File: src/rtl/pc_fetch.sv
// Program-counter / fetch sequencer: start/halt FSM, stall hold, absolute branch
// targets from the ROM branch table, retired-fetch counter. Optional PC_LINK_EN adds a one-entry call/return link.
module pc_fetch #(
    parameter int D          = 12,
    parameter int B          = 8,
    parameter int START_ADDR = 0,
    parameter int CNT_W      = 16,
    localparam int BW        = (B > 1) ? $clog2(B) : 1
) (
    input  logic                  clk,
    input  logic                  reset_n,
    input  logic                  start,
    input  logic                  stall,
    input  logic                  halt_req,
    input  logic                  branch_taken,
    input  logic [BW-1:0]         branch_sel,
    input  logic                  call_en,
    input  logic                  ret_en,
    input  logic [B-1:0][D-1:0]   branch_table,
    output logic [D-1:0]          prog_ctr,
    output logic                  fetch_valid,
    output logic                  done,
    output logic                  overflow,
    output logic [CNT_W-1:0]      instr_count,
    output logic [1:0]            state_dbg
);

    typedef enum logic [1:0] {
        IDLE = 2'd0,
        RUN  = 2'd1,
        HALT = 2'd2
    } state_t;

    state_t            state_q, state_d;
    logic [D-1:0]      pc_q, pc_d;
    logic              fv_q, fv_d;
    logic              done_q, done_d;
    logic              ovf_q, ovf_d;
    logic [CNT_W-1:0]  cnt_q, cnt_d;
    logic [D-1:0]      target;
    logic              take_seq;

`ifdef PC_LINK_EN
    logic [D-1:0]      link_q, link_d;
    logic              lv_q, lv_d;
`else
    logic              unused_ret;
    assign unused_ret = ret_en;
`endif

    // Out-of-range selects resolve to address 0 rather than X.
    always_comb begin
        target = '0;
        for (int i = 0; i < B; i++) begin
            if (branch_sel == BW'(i)) target = branch_table[i];
        end
    end

    always_comb begin
        state_d  = state_q;
        pc_d     = pc_q;
        fv_d     = fv_q;
        done_d   = done_q;
        ovf_d    = ovf_q;
        cnt_d    = cnt_q;
        take_seq = 1'b0;
`ifdef PC_LINK_EN
        link_d   = link_q;
        lv_d     = lv_q;
`endif
        case (state_q)
            IDLE, HALT: begin
                if (start) begin
                    state_d = RUN;
                    pc_d    = D'(START_ADDR);
                    fv_d    = 1'b1;
                    cnt_d   = '0;
                    ovf_d   = 1'b0;
                    done_d  = 1'b0;
`ifdef PC_LINK_EN
                    lv_d    = 1'b0;
`endif
                end
            end
            RUN: begin
                // A stalled cycle holds everything; the decoder re-presents its requests.
                if (!stall) begin
                    if (halt_req) begin
                        state_d = HALT;
                        fv_d    = 1'b0;
                        done_d  = 1'b1;
                    end else begin
                        if (cnt_q != '1) cnt_d = cnt_q + 1'b1;
`ifdef PC_LINK_EN
                        if (ret_en) begin
                            if (lv_q) begin
                                pc_d = link_q;
                                lv_d = 1'b0;
                            end else begin
                                take_seq = 1'b1;
                            end
                        end else if (call_en) begin
                            link_d = pc_q + 1'b1;
                            lv_d   = 1'b1;
                            pc_d   = target;
                        end else if (branch_taken) begin
                            pc_d = target;
                        end else begin
                            take_seq = 1'b1;
                        end
`else
                        if (call_en || branch_taken) pc_d = target;
                        else                         take_seq = 1'b1;
`endif
                        // Running off the top of the ROM halts with the PC parked on the last word.
                        if (take_seq) begin
                            if (pc_q == '1) begin
                                state_d = HALT;
                                ovf_d   = 1'b1;
                                fv_d    = 1'b0;
                                done_d  = 1'b1;
                            end else begin
                                pc_d = pc_q + 1'b1;
                            end
                        end
                    end
                end
            end
            default: state_d = IDLE;
        endcase
    end

    always_ff @(posedge clk or negedge reset_n) begin
        if (!reset_n) begin
            state_q <= IDLE;
            pc_q    <= '0;
            fv_q    <= 1'b0;
            done_q  <= 1'b0;
            ovf_q   <= 1'b0;
            cnt_q   <= '0;
`ifdef PC_LINK_EN
            link_q  <= '0;
            lv_q    <= 1'b0;
`endif
        end else begin
            state_q <= state_d;
            pc_q    <= pc_d;
            fv_q    <= fv_d;
            done_q  <= done_d;
            ovf_q   <= ovf_d;
            cnt_q   <= cnt_d;
`ifdef PC_LINK_EN
            link_q  <= link_d;
            lv_q    <= lv_d;
`endif
        end
    end

    assign prog_ctr    = pc_q;
    assign fetch_valid = fv_q;
    assign done        = done_q;
    assign overflow    = ovf_q;
    assign instr_count = cnt_q;
    assign state_dbg   = state_q;

endmodule
File: config.mk
export PLATFORM = asap7
export DESIGN_NAME = pc_fetch
export DESIGN_NICKNAME = d
export VERILOG_FILES = /design/src/rtl/pc_fetch.sv
export SDC_FILE = /design/constraint.sdc
export NUM_CORES = 1
export LEC_CHECK = 0
export BUFFER_PORTS_ARGS = -buffer_cell BUFx2_ASAP7_75t_R
export CORE_ASPECT_RATIO = 0.6
export CORE_UTILIZATION = 54
export CORNER = TC
export DETAILED_ROUTE_END_ITERATION = 7
export PLACE_DENSITY = 0.95
export REMOVE_ABC_BUFFERS = 1
export SYNTH_ARGS = -nofsm -noshare
export SYNTH_HDL_FRONTEND = slang
export SYNTH_SLANG_ARGS = --single-unit
File: constraint.sdc
# times in ps, capacitances in fF
create_clock -name clk -period 648 [get_ports clk]
set_input_delay 97.2 -clock clk [delete_from_list [all_inputs] [get_ports clk]]
set_output_delay 97.2 -clock clk [all_outputs]
set_load 10 [all_outputs]
After elaboration in Yosys (flattened, before gate mapping)
Index checks and enable logic that the tools add are counted.

Register bits after elaboration: 33.

Add/sub/neg operators: 2. Eq/ne operators: 19. Multiplexer cells: 45. Reductions and logical operators: 10.

Operator list (count): two-way mux 12 bit (14); two-way mux 16 bit (4); one-hot mux 16 bit (2 select lines) (1); one-hot mux 12 bit (2 select lines) (1); adder 16 x 1 -> 16 bit (second input constant) (1); two-way mux 1 bit (16); inequality test 16 bit (second input constant) (1); adder 12 x 1 -> 12 bit (second input constant) (1); == test 12 bit (second input constant) (1); == test 3 bit (second input constant) (4); inequality test 2 bit (second input constant) (6); two-way mux 2 bit (5); AND reduction 5 bit (2); AND reduction 4 bit (2); == test 3 x 2 -> 1 bit (second input constant) (2); inequality test 3 bit (second input constant) (2); one-hot mux 1 bit (2 select lines) (3); AND reduction 6 bit (1); one-hot mux 2 bit (2 select lines) (1); == test 3 x 1 -> 1 bit (second input constant) (1); zero test 3 bit (1); == test 2 x 1 -> 1 bit (second input constant) (1); == test 2 bit (second input constant) (1); zero test 2 bit (1); 3 further kinds (3).

Logic depth before layout (Yosys ltp)
Gate-level depths: netlist of run 1.

Depth in word-level cells: 15. Gate-level depth with buffers: 8.

Worst setup path before layout of run 1
No wires, ideal clock.

Kind: register to register. Start: register state_q[0], in the netlist state_dbg[0]. End: register pc_q[3], in the netlist prog_ctr[3]. Setup time: 23.4 ps. Data arrival time: 308.2 ps. Required time: 624.6 ps. Setup slack: 316.4 ps. Cell stages (with the launch flop): 7. Buffers on the path: 1. Cells stage by stage: DFFASRHQNx1 INVx1 AND2x2 NAND2x1 AND2x2 BUFx2 AO221x1.

Cells in the longest elaborated chain, start to end: 4. Elaborated cells between the ends (all ways): 10. Classes of those cells: eq/ne (5); mux (1); reduce/logical (4).

RTL lines: from (decl) (RTL line 34) `state_t state_q, state_d;`; from (signal assigned) (RTL line 146) `state_q <= state_d;`; == test 2 bit or zero test 2 bit (tied branches) (RTL line 71) `case (state_q)`; OR reduction 2 bit (RTL line 71); inequality test 2 bit (no source line) or nonzero test 2 bit (tied branches); AND reduction 4 bit (no source line); to (signal assigned) (RTL line 147) `pc_q <= pc_d;`; to (decl) (RTL line 35) `logic [D-1:0] pc_q, pc_d;`.

Parallel ways exist; a longest one is shown, timed or not. A chain may end at the register's enable or synchronous reset.

Worst setup path in the final report of run 1
Start: input port branch_sel[2]. End: register pc_q[4], in the netlist prog_ctr[4].

Cells in the longest elaborated chain, start to end: 15. Elaborated cells between the ends (all ways): 22. Classes of those cells: eq/ne (7); mux (14); reduce/logical (1).

RTL lines: from (decl) (RTL line 16) `input logic [BW-1:0] branch_sel,`; zero test 3 bit (RTL line 55) `if (branch_sel == BW'(i)) target = branch_table[i];`; two-way mux 12 bit (7 in series) (RTL line 55); two-way mux 12 bit * (RTL line 55); two-way mux 12 bit * (RTL line 112) `if (call_en || branch_taken) pc_d = target;`; two-way mux 12 bit (RTL line 117) `if (pc_q == '1) begin`; two-way mux 12 bit * (RTL line 116) `if (take_seq) begin`; two-way mux 12 bit * (RTL line 88) `if (halt_req) begin`; two-way mux 12 bit * (RTL line 87) `if (!stall) begin`; one-hot mux 12 bit (2 select lines) * (RTL line 71).

Every way passes the cells marked *; elsewhere a longest branch is shown, timed or not. The select of a mux whose other input is x is not followed.

==> impl_metrics.env, run 1 <==
export IMPL_outcome="completed"
export IMPL_design_die_area_um2=120.1
export IMPL_cts_hold_buf=0
export IMPL_final_nets=624
export IMPL_start_util_pct=55.43
export IMPL_vias_per_cell=7.727
export IMPL_cp_max_fo=34
export IMPL_port_buffers=138
export IMPL_reg2regPathDepth=6
export IMPL_synth_simple_gate_area_share_pct=26.48
export IMPL_path_class="primary input to flip-flop"
export IMPL_cp_num_cells=7
export IMPL_cts_root_buf="BUFx4"
export IMPL_seqPwrFrac_pct=27.5
export IMPL_grt_pass1_vias=4181
export IMPL_synth_commonest_cells="AO21x1, INVx1, AND2x2"
export IMPL_leakagePower_nw=41.08
export IMPL_timing_rr_start="instr_count[0]$_DFFE_PN0P_"
export IMPL_critPathBufInv=2
export IMPL_max_stage_delay_ps=84
export IMPL_switching_share_pct=51.89
export IMPL_first_pass_iters=5
export IMPL_setup_viol=0
export IMPL_seq_area_frac_synth_pct=29.20
export IMPL_vdd_drop_max_v=0.001588
export IMPL_io_pins=140
export IMPL_fmax_ghz=2.560
export IMPL_dpl_instance_area_um2=54.28
export IMPL_slew_violations=0
export IMPL_cp_endpoint="prog_ctr[4]$_DFFE_PN0P_"
export IMPL_wire_per_inst_um=2.164
export IMPL_start_kind="primary input"
export IMPL_dp_slack_ps=215.1
export IMPL_hold_viol_final=0
export IMPL_dp_cells=560
export IMPL_clock_latency_ps=55
export IMPL_htreeDepth=2
export IMPL_yosysWarnings=1
export IMPL_fin_ws_ps=257.3
export IMPL_finClkSkew_ps=3.513
export IMPL_place_hpwl_um=996
export IMPL_p_per_area_nw_per_um2=5777
export IMPL_yosys_cell_types_count=34
export IMPL_yosys_area_top_type="DFFASRHQNx1"
export IMPL_path_delay_family="buffers and inverters"
export IMPL_setup_tns_ps=0
export IMPL_finalPower_mw=0.3184
export IMPL_synth_main_ff_cell="DFFASRHQNx1"
export IMPL_synth_xor_area_share_pct=0
export IMPL_max_clock_path_buffers=2
export IMPL_fp_dieW_um=13.50
export IMPL_cts_tree="built"
export IMPL_ys_top_cells_by_area="DFFASRHQNx1, AO21x1, AND2x2"
export IMPL_final_area_um2=55.11
export IMPL_worstPathCellList="BUFx2 -> INVx1 -> AND3x1 -> AO32x1 -> OR4x1 -> OA211x2 -> AO21x1"
export IMPL_ant_nets=0
export IMPL_cp_slowest_cell="INVx1"
export IMPL_place_gp_congestion=0.5922
export IMPL_cts_repair_resize_count=0
export IMPL_comb_power_share_pct=59.3
export IMPL_reg2reg_to="instr_count[13]$_DFFE_PN0P_"
export IMPL_synth_area_um2=42.84
export IMPL_min_period_ps=390.7
export IMPL_synthArstFlopShare_pct=100.0
export IMPL_via_count=4389
export IMPL_grt_ovfl_total=0
export IMPL_core_area_um2=77.27
export IMPL_r2r_slack_ps=264
export IMPL_pwr_share_clk_pct=13.2
export IMPL_postCtsSetupRepairBufs=0
export IMPL_grt_pass1_wl_um=1920
export IMPL_synth_top_area_share_pct=29.20
export IMPL_clk_pin_slew_ps=22
export IMPL_max_slew_margin_pct=50.75
export IMPL_startpoint="branch_sel[2]"
export IMPL_grt_usage_pct=12.62
export IMPL_worst_slew_pin_slew_ps=157.6
export IMPL_hold_path_class="flip-flop to flip-flop"
export IMPL_period_share_pct=60.29
export IMPL_p_sw_mw=0.1652
export IMPL_layout_cells_non_filler=568
export IMPL_avgSynthCellArea_um2=0.1197
export IMPL_rows=25
export IMPL_critPathArrivalTime_ps=441
export IMPL_die_h_um=8.899
export IMPL_syn_inst=358
export IMPL_drive_gt1_share_pct=41.51
export IMPL_cts_sinks=33
export IMPL_worstHoldStart="fetch_valid$_DFFE_PN0P_"
export IMPL_drt_iter0_markers=152
export IMPL_synth_comb_area_leader="compound AO/OA/AOI/OAI gates"
export IMPL_area_growth_pct=28.66
export IMPL_post_route_drc_count=0
export IMPL_grt_max_degree=35
export IMPL_cts_buffers=5
export IMPL_synth_compound_area_share_pct=36.79
export IMPL_rsz0062_at_grt="false"
export IMPL_yosysMostFrequentCell="AO21x1"
export IMPL_ys_seq_elements=33
export IMPL_totalWireLength_um=1229
export IMPL_synth_fa_ha_area_share_pct=0
export IMPL_required_ps=698
export IMPL_cp_end_kind="flip-flop"
export IMPL_drv_cap=0
export IMPL_internal_power_mw=0.1531
export IMPL_diodes=0
==> state kept, by name, indices dropped and copies added, names as in the netlist <==
| register | flops |
|---|---|
| done | 1 |
| fetch_valid | 1 |
| instr_count | 16 |
| overflow | 1 |
| prog_ctr | 12 |
| state_dbg | 2 |
==> logic make-up (layout without fill, tap and decap cells) <==
logic type,Yosys count,in the layout
other,1,33
AO/OA/AOI/OAI,142,142
AND/OR/NAND/NOR,125,125
flip-flops,33,33
buffers and inverters,57,185
==> layout by cell type (no fill, tap or decap), types with 13 or more instances in the layout <==
master,instances
TIEHIx1,33
AO32x1,14
OR3x1,17
AND2x2,35
BUFx2,139
NAND2x1,13
INVx1,39
AND3x1,16
DFFASRHQNx1,33
NOR2x1,17
AO21x1,60
==> worst reg2reg max path: cells and delay by family (launching register included) <==
family / cells / stage delay [ps]
and+or+nand+nor: 4 / 226
DFF: 1 / 84
AOI/OAI and AO/OA: 2 / 56
==> final cells by class <==
cell class	count	area [um2]
clock buffer	7	0.7582
multi-input combinational	267	27.10
sequential	33	12.51
inverter	39	1.706
tie	33	1.443
timing repair buffer	138	10.06
fill	395	22.16
clock inverter	1	0.07290
tap	50	1.458
==> worst min path at each step <==
| stage | endpoint | cells past startpoint |
|---|---|---|
| after global placement | fetch_valid$_DFFE_PN0P_ | 1 |
| final | fetch_valid$_DFFE_PN0P_ | 1 |
| after CTS | fetch_valid$_DFFE_PN0P_ | 1 |
| after floorplan | fetch_valid$_DFFE_PN0P_ | 1 |
| after detailed placement | fetch_valid$_DFFE_PN0P_ | 1 |
| after global routing | fetch_valid$_DFFE_PN0P_ | 1 |
==> routing by layer <==
metal  wire length [um]  GRT usage [%]
M2                  359          27.38
M3                  532          22.52
M4                  216          5.099
M5                  120          7.272
M6                    0              0
M7                    0              0
==> through the flow <==
step	utilization (%)	hold slack, ps
floorplan	-	56.41
detailed placement	70.25	59.64
finish	71.32	59.20
global route	71.32	62.01
global placement	70.25	60.04
CTS	71.32	59.17
==> power groups by stage <==
stage	Sequential [mW]	Combinational [mW]	Clock [mW]
final	0.0876	0.189	0.0420
after global routing	0.0886	0.195	0.0441
after CTS	0.0869	0.188	0.0424
after detailed placement	0.0881	0.188	0
after global placement	0.0875	0.185	0
after floorplan	0.0849	0.145	0
Power figures use the tool's default switching activity.
==> run 2, diff against run 1 <==
- CORE_UTILIZATION: 54 -> 50
- PLACE_DENSITY: 0.95 -> 0.9
- clock period: 648 -> 405 ps (I/O delays scaled with it)
==> impl_metrics.env, run 2 (synthesized netlist as in run 1, its figures left out) <==
export IMPL_outcome="completed"
export IMPL_rows=26
export IMPL_p_per_area_nw_per_um2=9434
export IMPL_place_gp_congestion=0.5871
export IMPL_cts_tree="built"
export IMPL_cts_repair_resize_count=0
export IMPL_io_pins=140
export IMPL_final_nets=628
export IMPL_vias_per_cell=7.624
export IMPL_fp_dieW_um=13.95
export IMPL_drt_iter0_markers=163
export IMPL_r2r_slack_ps=41
export IMPL_ant_nets=0
export IMPL_vdd_drop_max_v=0.002766
export IMPL_hold_viol_final=0
export IMPL_setup_viol=0
export IMPL_drive_gt1_share_pct=41.95
export IMPL_grt_ovfl_total=0
export IMPL_largest_reg_flops=16
export IMPL_via_count=4376
export IMPL_leakagePower_nw=42.14
export IMPL_reg2regPathDepth=6
export IMPL_start_util_pct=51.36
export IMPL_grt_max_degree=34
export IMPL_path_class="flip-flop to flip-flop"
export IMPL_clock_latency_ps=55
export IMPL_core_area_um2=83.40
export IMPL_place_hpwl_um=1027
export IMPL_final_common_cell="BUFx2"
export IMPL_setup_tns_ps=0
export IMPL_first_pass_iters=4
export IMPL_die_h_um=9.169
export IMPL_drv_cap=0
export IMPL_worst_slew_pin_slew_ps=152.8
export IMPL_critPathArrivalTime_ps=402
export IMPL_hold_path_class="primary input to async pin"
export IMPL_totalWireLength_um=1249
export IMPL_start_kind="flip-flop"
export IMPL_finClkSkew_ps=3.281
export IMPL_postCtsSetupRepairBufs=0
export IMPL_utilization_pct=66.85
export IMPL_slew_violations=0
export IMPL_route_m3_wl_um=563
export IMPL_htreeDepth=2
export IMPL_cp_max_fo=11
export IMPL_fin_ws_ps=40.54
export IMPL_startpoint="instr_count[9]$_DFFE_PN0P_"
export IMPL_whs_ps=23.74
export IMPL_min_period_ps=364.5
export IMPL_fmax_ghz=2.744
export IMPL_m2_length_um=396
export IMPL_wl_m4_um=185
export IMPL_cts_sinks=33
export IMPL_cts_buffers=5
export IMPL_fillCellCount=432
export IMPL_cts_root_buf="BUFx4"
export IMPL_finalPower_mw=0.5260
export IMPL_grt_pass1_wl_um=1952
export IMPL_cts_hold_buf=0
export IMPL_clk_pin_slew_ps=21
export IMPL_max_clock_path_buffers=2
export IMPL_period_share_pct=89.99
export IMPL_reg2reg_to="instr_count[4]$_DFFE_PN0P_"
export IMPL_rsz0062_at_grt="false"
export IMPL_diodes=0
export IMPL_final_cell_mix="BUFx2, AO21x1, INVx1, AND2x2"
export IMPL_grt_pass1_vias=4180
export IMPL_required_ps=443
export IMPL_post_route_drc_count=0
export IMPL_dp_slack_ps=31.92
export IMPL_grt_usage_pct=11.79
export IMPL_area_growth_pct=30.16
export IMPL_port_buffers=138
export IMPL_timing_rr_start="instr_count[9]$_DFFE_PN0P_"
export IMPL_max_slew_margin_pct=52.26
export IMPL_design_die_area_um2=127.9
export IMPL_cp_end_kind="flip-flop"
export IMPL_wire_per_inst_um=2.176
run 2: cell count changes in the layout (fill, tap and decap cells not counted), sizes merged:
cell,delta
INV,-1
BUF,+5
run 2: how the worst max path moves through the flow:
stage,endpoint,cells past startpoint
6_report,instr_count[4]$_DFFE_PN0P_,6
5_1_grt,instr_count[4]$_DFFE_PN0P_,6
4_1_cts,instr_count[4]$_DFFE_PN0P_,6
3_5_place_dp,prog_ctr[4]$_DFFE_PN0P_,7
3_3_place_gp,prog_ctr[4]$_DFFE_PN0P_,7
2_1_floorplan,prog_ctr[6]$_DFFE_PN0P_,6
run 2: through the flow:
stage          cells  cell area, um2
4_1_cts          574           55.75
3_3_place_gp     566           54.69
5_1_grt          574           55.75
6_report         574           55.75
3_5_place_dp     566           54.69
2_1_floorplan    372           42.76
run 2: metal layers:
layer	part of all wire [%]	vias to the layer above	track usage [%]
M5	8.3	0	5.471
M6	0	0	0
M2	32	2199	27.29
M4	15	118	3.304
M1	-	1603	-
M7	0	-	0
M3	45	456	21.76
run 2: power by group:
part | internal, mW | leakage [nW] | switching [mW]
logic | 0.107 | 35.8 | 0.199
clock network | 0.0490 | 1.38 | 0.0329
registers | 0.106 | 4.98 | 0.0322
run 2: area by class of cell:
type	count	area [um2]	share of cell area (%)
Multi-Input combinational cell	267	27.10	48.61
Sequential cell	33	12.51	22.44
Timing Repair Buffer	142	10.41	18.67
Inverter	39	1.706	3.060
Tap cell	52	1.516	2.720
Tie cell	33	1.443	2.589
Clock buffer	8	1.064	1.909
run 2: worst max-delay path, stage by stage, from the launching register on:
cell	delay (ps)
DFFASRHQNx1	83
OR4x1	61
OR5x1	62
OR3x1	38
NAND2x1	45
AO21x1	29
AO32x2	29
==> run 3, diff against run 2 <==
- ABC_AREA: unset -> 1
- CORE_UTILIZATION: 50 -> 51
- PLACE_DENSITY: 0.9 -> 0.91
==> impl_metrics.env, run 3 <==
export IMPL_grt_pass1_wl_um=1870
export IMPL_synthArstFlopShare_pct=100.0
export IMPL_largest_reg_flops=16
export IMPL_fmax_ghz=2.854
export IMPL_cts_hold_buf=0
export IMPL_whs_ps=25.61
export IMPL_rows=26
export IMPL_yosysMostFrequentCell="INVx1"
export IMPL_clk_pin_slew_ps=21
export IMPL_hold_path_class="primary input to async pin"
export IMPL_synth_compound_area_share_pct=31.00
export IMPL_drt_iter0_markers=109
export IMPL_synth_simple_gate_area_share_pct=32.13
export IMPL_finalPower_mw=0.8506
export IMPL_required_ps=442
export IMPL_final_area_um2=57.68
export IMPL_setup_viol=0
export IMPL_diodes=0
export IMPL_via_count=4180
export IMPL_yosysWarnings=1
export IMPL_reg2regPathDepth=9
export IMPL_synth_fa_ha_area_share_pct=0
export IMPL_grt_max_degree=34
export IMPL_cts_buffers=5
export IMPL_synth_area_um2=44.97
export IMPL_cts_tree="built"
export IMPL_worst_slew_pin_slew_ps=162.1
export IMPL_synth_xor_area_share_pct=0.7134
export IMPL_path_class="flip-flop to flip-flop"
export IMPL_post_route_drc_count=0
export IMPL_max_clock_path_buffers=2
export IMPL_vdd_drop_max_v=0.004323
export IMPL_slew_violations=0
export IMPL_ys_seq_elements=33
export IMPL_fp_dieW_um=14.12
export IMPL_port_buffers=138
export IMPL_min_period_ps=350.4
export IMPL_place_hpwl_um=988.9
export IMPL_p_per_area_nw_per_um2=14750
export IMPL_syn_inst=367
export IMPL_ant_nets=0
export IMPL_htreeDepth=2
export IMPL_clock_latency_ps=55
export IMPL_cts_sinks=33
export IMPL_hold_viol_final=0
export IMPL_critPathArrivalTime_ps=387
export IMPL_multi_input_area_um2=28.71
export IMPL_start_util_pct=52.95
export IMPL_dpl_instance_area_um2=56.92
export IMPL_postCtsSetupRepairBufs=0
export IMPL_synth_comb_area_leader="simple AND/OR/NAND/NOR gates"
export IMPL_avgSynthCellArea_um2=0.1225
export IMPL_cts_repair_resize_count=0
export IMPL_area_growth_pct=28.27
export IMPL_grt_ovfl_total=0
export IMPL_wire_per_inst_um=2.063
export IMPL_leakagePower_nw=40.75
export IMPL_final_cell_mix="BUFx2, INVx1, NOR2x1, DFFASRHQNx1, TIEHIx1"
export IMPL_grt_usage_pct=11.18
export IMPL_yosys_area_top_type="DFFASRHQNx1"
export IMPL_cp_max_fo=15
export IMPL_fin_ws_ps=54.63
export IMPL_drive_gt1_share_pct=37.66
export IMPL_cp_end_kind="flip-flop"
export IMPL_ys_top_cells_by_area="DFFASRHQNx1, AO22x1, NOR2x1"
export IMPL_start_kind="flip-flop"
export IMPL_vias_per_cell=7.170
export IMPL_final_common_cell="BUFx2"
export IMPL_max_slew_margin_pct=49.33
export IMPL_first_pass_iters=4
export IMPL_regArea_um2=12.51
export IMPL_rsz0062_at_grt="false"
export IMPL_yosys_cell_types_count=31
export IMPL_outcome="completed"
export IMPL_drv_cap=0
export IMPL_design_die_area_um2=131.0
export IMPL_io_pins=140
export IMPL_totalWireLength_um=1203
export IMPL_dp_slack_ps=55.83
export IMPL_synth_commonest_cells="INVx1, NOR2x1, DFFASRHQNx1"
export IMPL_finClkSkew_ps=3.721
export IMPL_period_share_pct=86.51
export IMPL_grt_pass1_vias=4025
export IMPL_seq_area_frac_synth_pct=27.82
export IMPL_cts_root_buf="BUFx4"
export IMPL_die_h_um=9.273
export IMPL_core_area_um2=84.91
export IMPL_synth_main_ff_cell="DFFASRHQNx1"
export IMPL_synth_top_area_share_pct=27.82
export IMPL_place_gp_congestion=0.5817
export IMPL_fillCellCount=443
export IMPL_final_nets=638
==> run 3: cell types whose count changed after synthesis, moves of 8 or more <==
cell	delta
AO21x1	-36
NOR2x1	+22
AOI21x1	+20
AND2x2	-18
AO22x1	+17
AO32x1	-14
NAND2x1	+13
NOR2x2	+12
OAI21x1	+9
INVx1	+8
OR2x2	-8
==> run 3: routing by layer <==
| layer | GRT usage [%] | up-vias | wire length, um |
|---|---|---|---|
| M1 | - | 1538 | - |
| M2 | 24.29 | 2119 | 391 |
| M3 | 20.57 | 401 | 537 |
| M4 | 3.688 | 122 | 155 |
| M5 | 6.643 | 0 | 118 |
| M6 | 0 | 0 | 0 |
| M7 | 0 | - | 0 |
==> run 3: power breakdown <==
| group | switching, mW | internal [mW] | total (mW) |
|---|---|---|---|
| clock | 0.0313 | 0.0330 | 0.0643 |
| combinational | 0.408 | 0.181 | 0.590 |
| sequential | 0.0442 | 0.152 | 0.196 |
==> run 3: stage by stage <==
stage	instances	TNS, ps	utilization [%]
after detailed placement	576	0	67.03
after global routing	583	0	67.93
after floorplan	383	-1918	-
after CTS	583	0	67.93
after global placement	576	0	67.03
final	583	0	67.93
==> run 3: area by class of cell <==
type / instances / share of cell area [%]
clock buffer: 7 / 1.314
timing repair buffer: 141 / 18.00
multi-input combinational: 265 / 49.77
tie: 33 / 2.503
inverter: 52 / 4.095
sequential: 33 / 21.69
tap: 52 / 2.629
==> run 3: final timing paths <==
kind,from,endpoint,slack (ps)
min,reset_n,state_dbg[0]$_DFFE_PN0P_,26
min reg2reg,done$_DFFE_PN0P_,done$_DFFE_PN0P_,57
max in group asynchronous,reset_n,prog_ctr[4]$_DFFE_PN0P_,343
max,instr_count[0]$_DFFE_PN0P_,instr_count[7]$_DFFE_PN0P_,55
max reg2reg,instr_count[0]$_DFFE_PN0P_,instr_count[7]$_DFFE_PN0P_,55
min in group clk,branch_table[44],prog_ctr[8]$_DFFE_PN0P_,49
==> run 3: logic make-up after synthesis <==
logic type	after synthesis
compound gates	120
simple gates	143
xor+xnor	2
buf+inv	68
other cells	1
flops	33
==> run 3: critical path, cell delays in order, from the launching register on <==
cell	delay [ps]
DFFASRHQNx1	75
NOR2x2	25
NAND2x2	19
NOR2x2	22
NAND3x2	18
NOR3x2	17
NAND3x1	16
OAI21x1	76
NOR2x1	44
NOR2x2	15
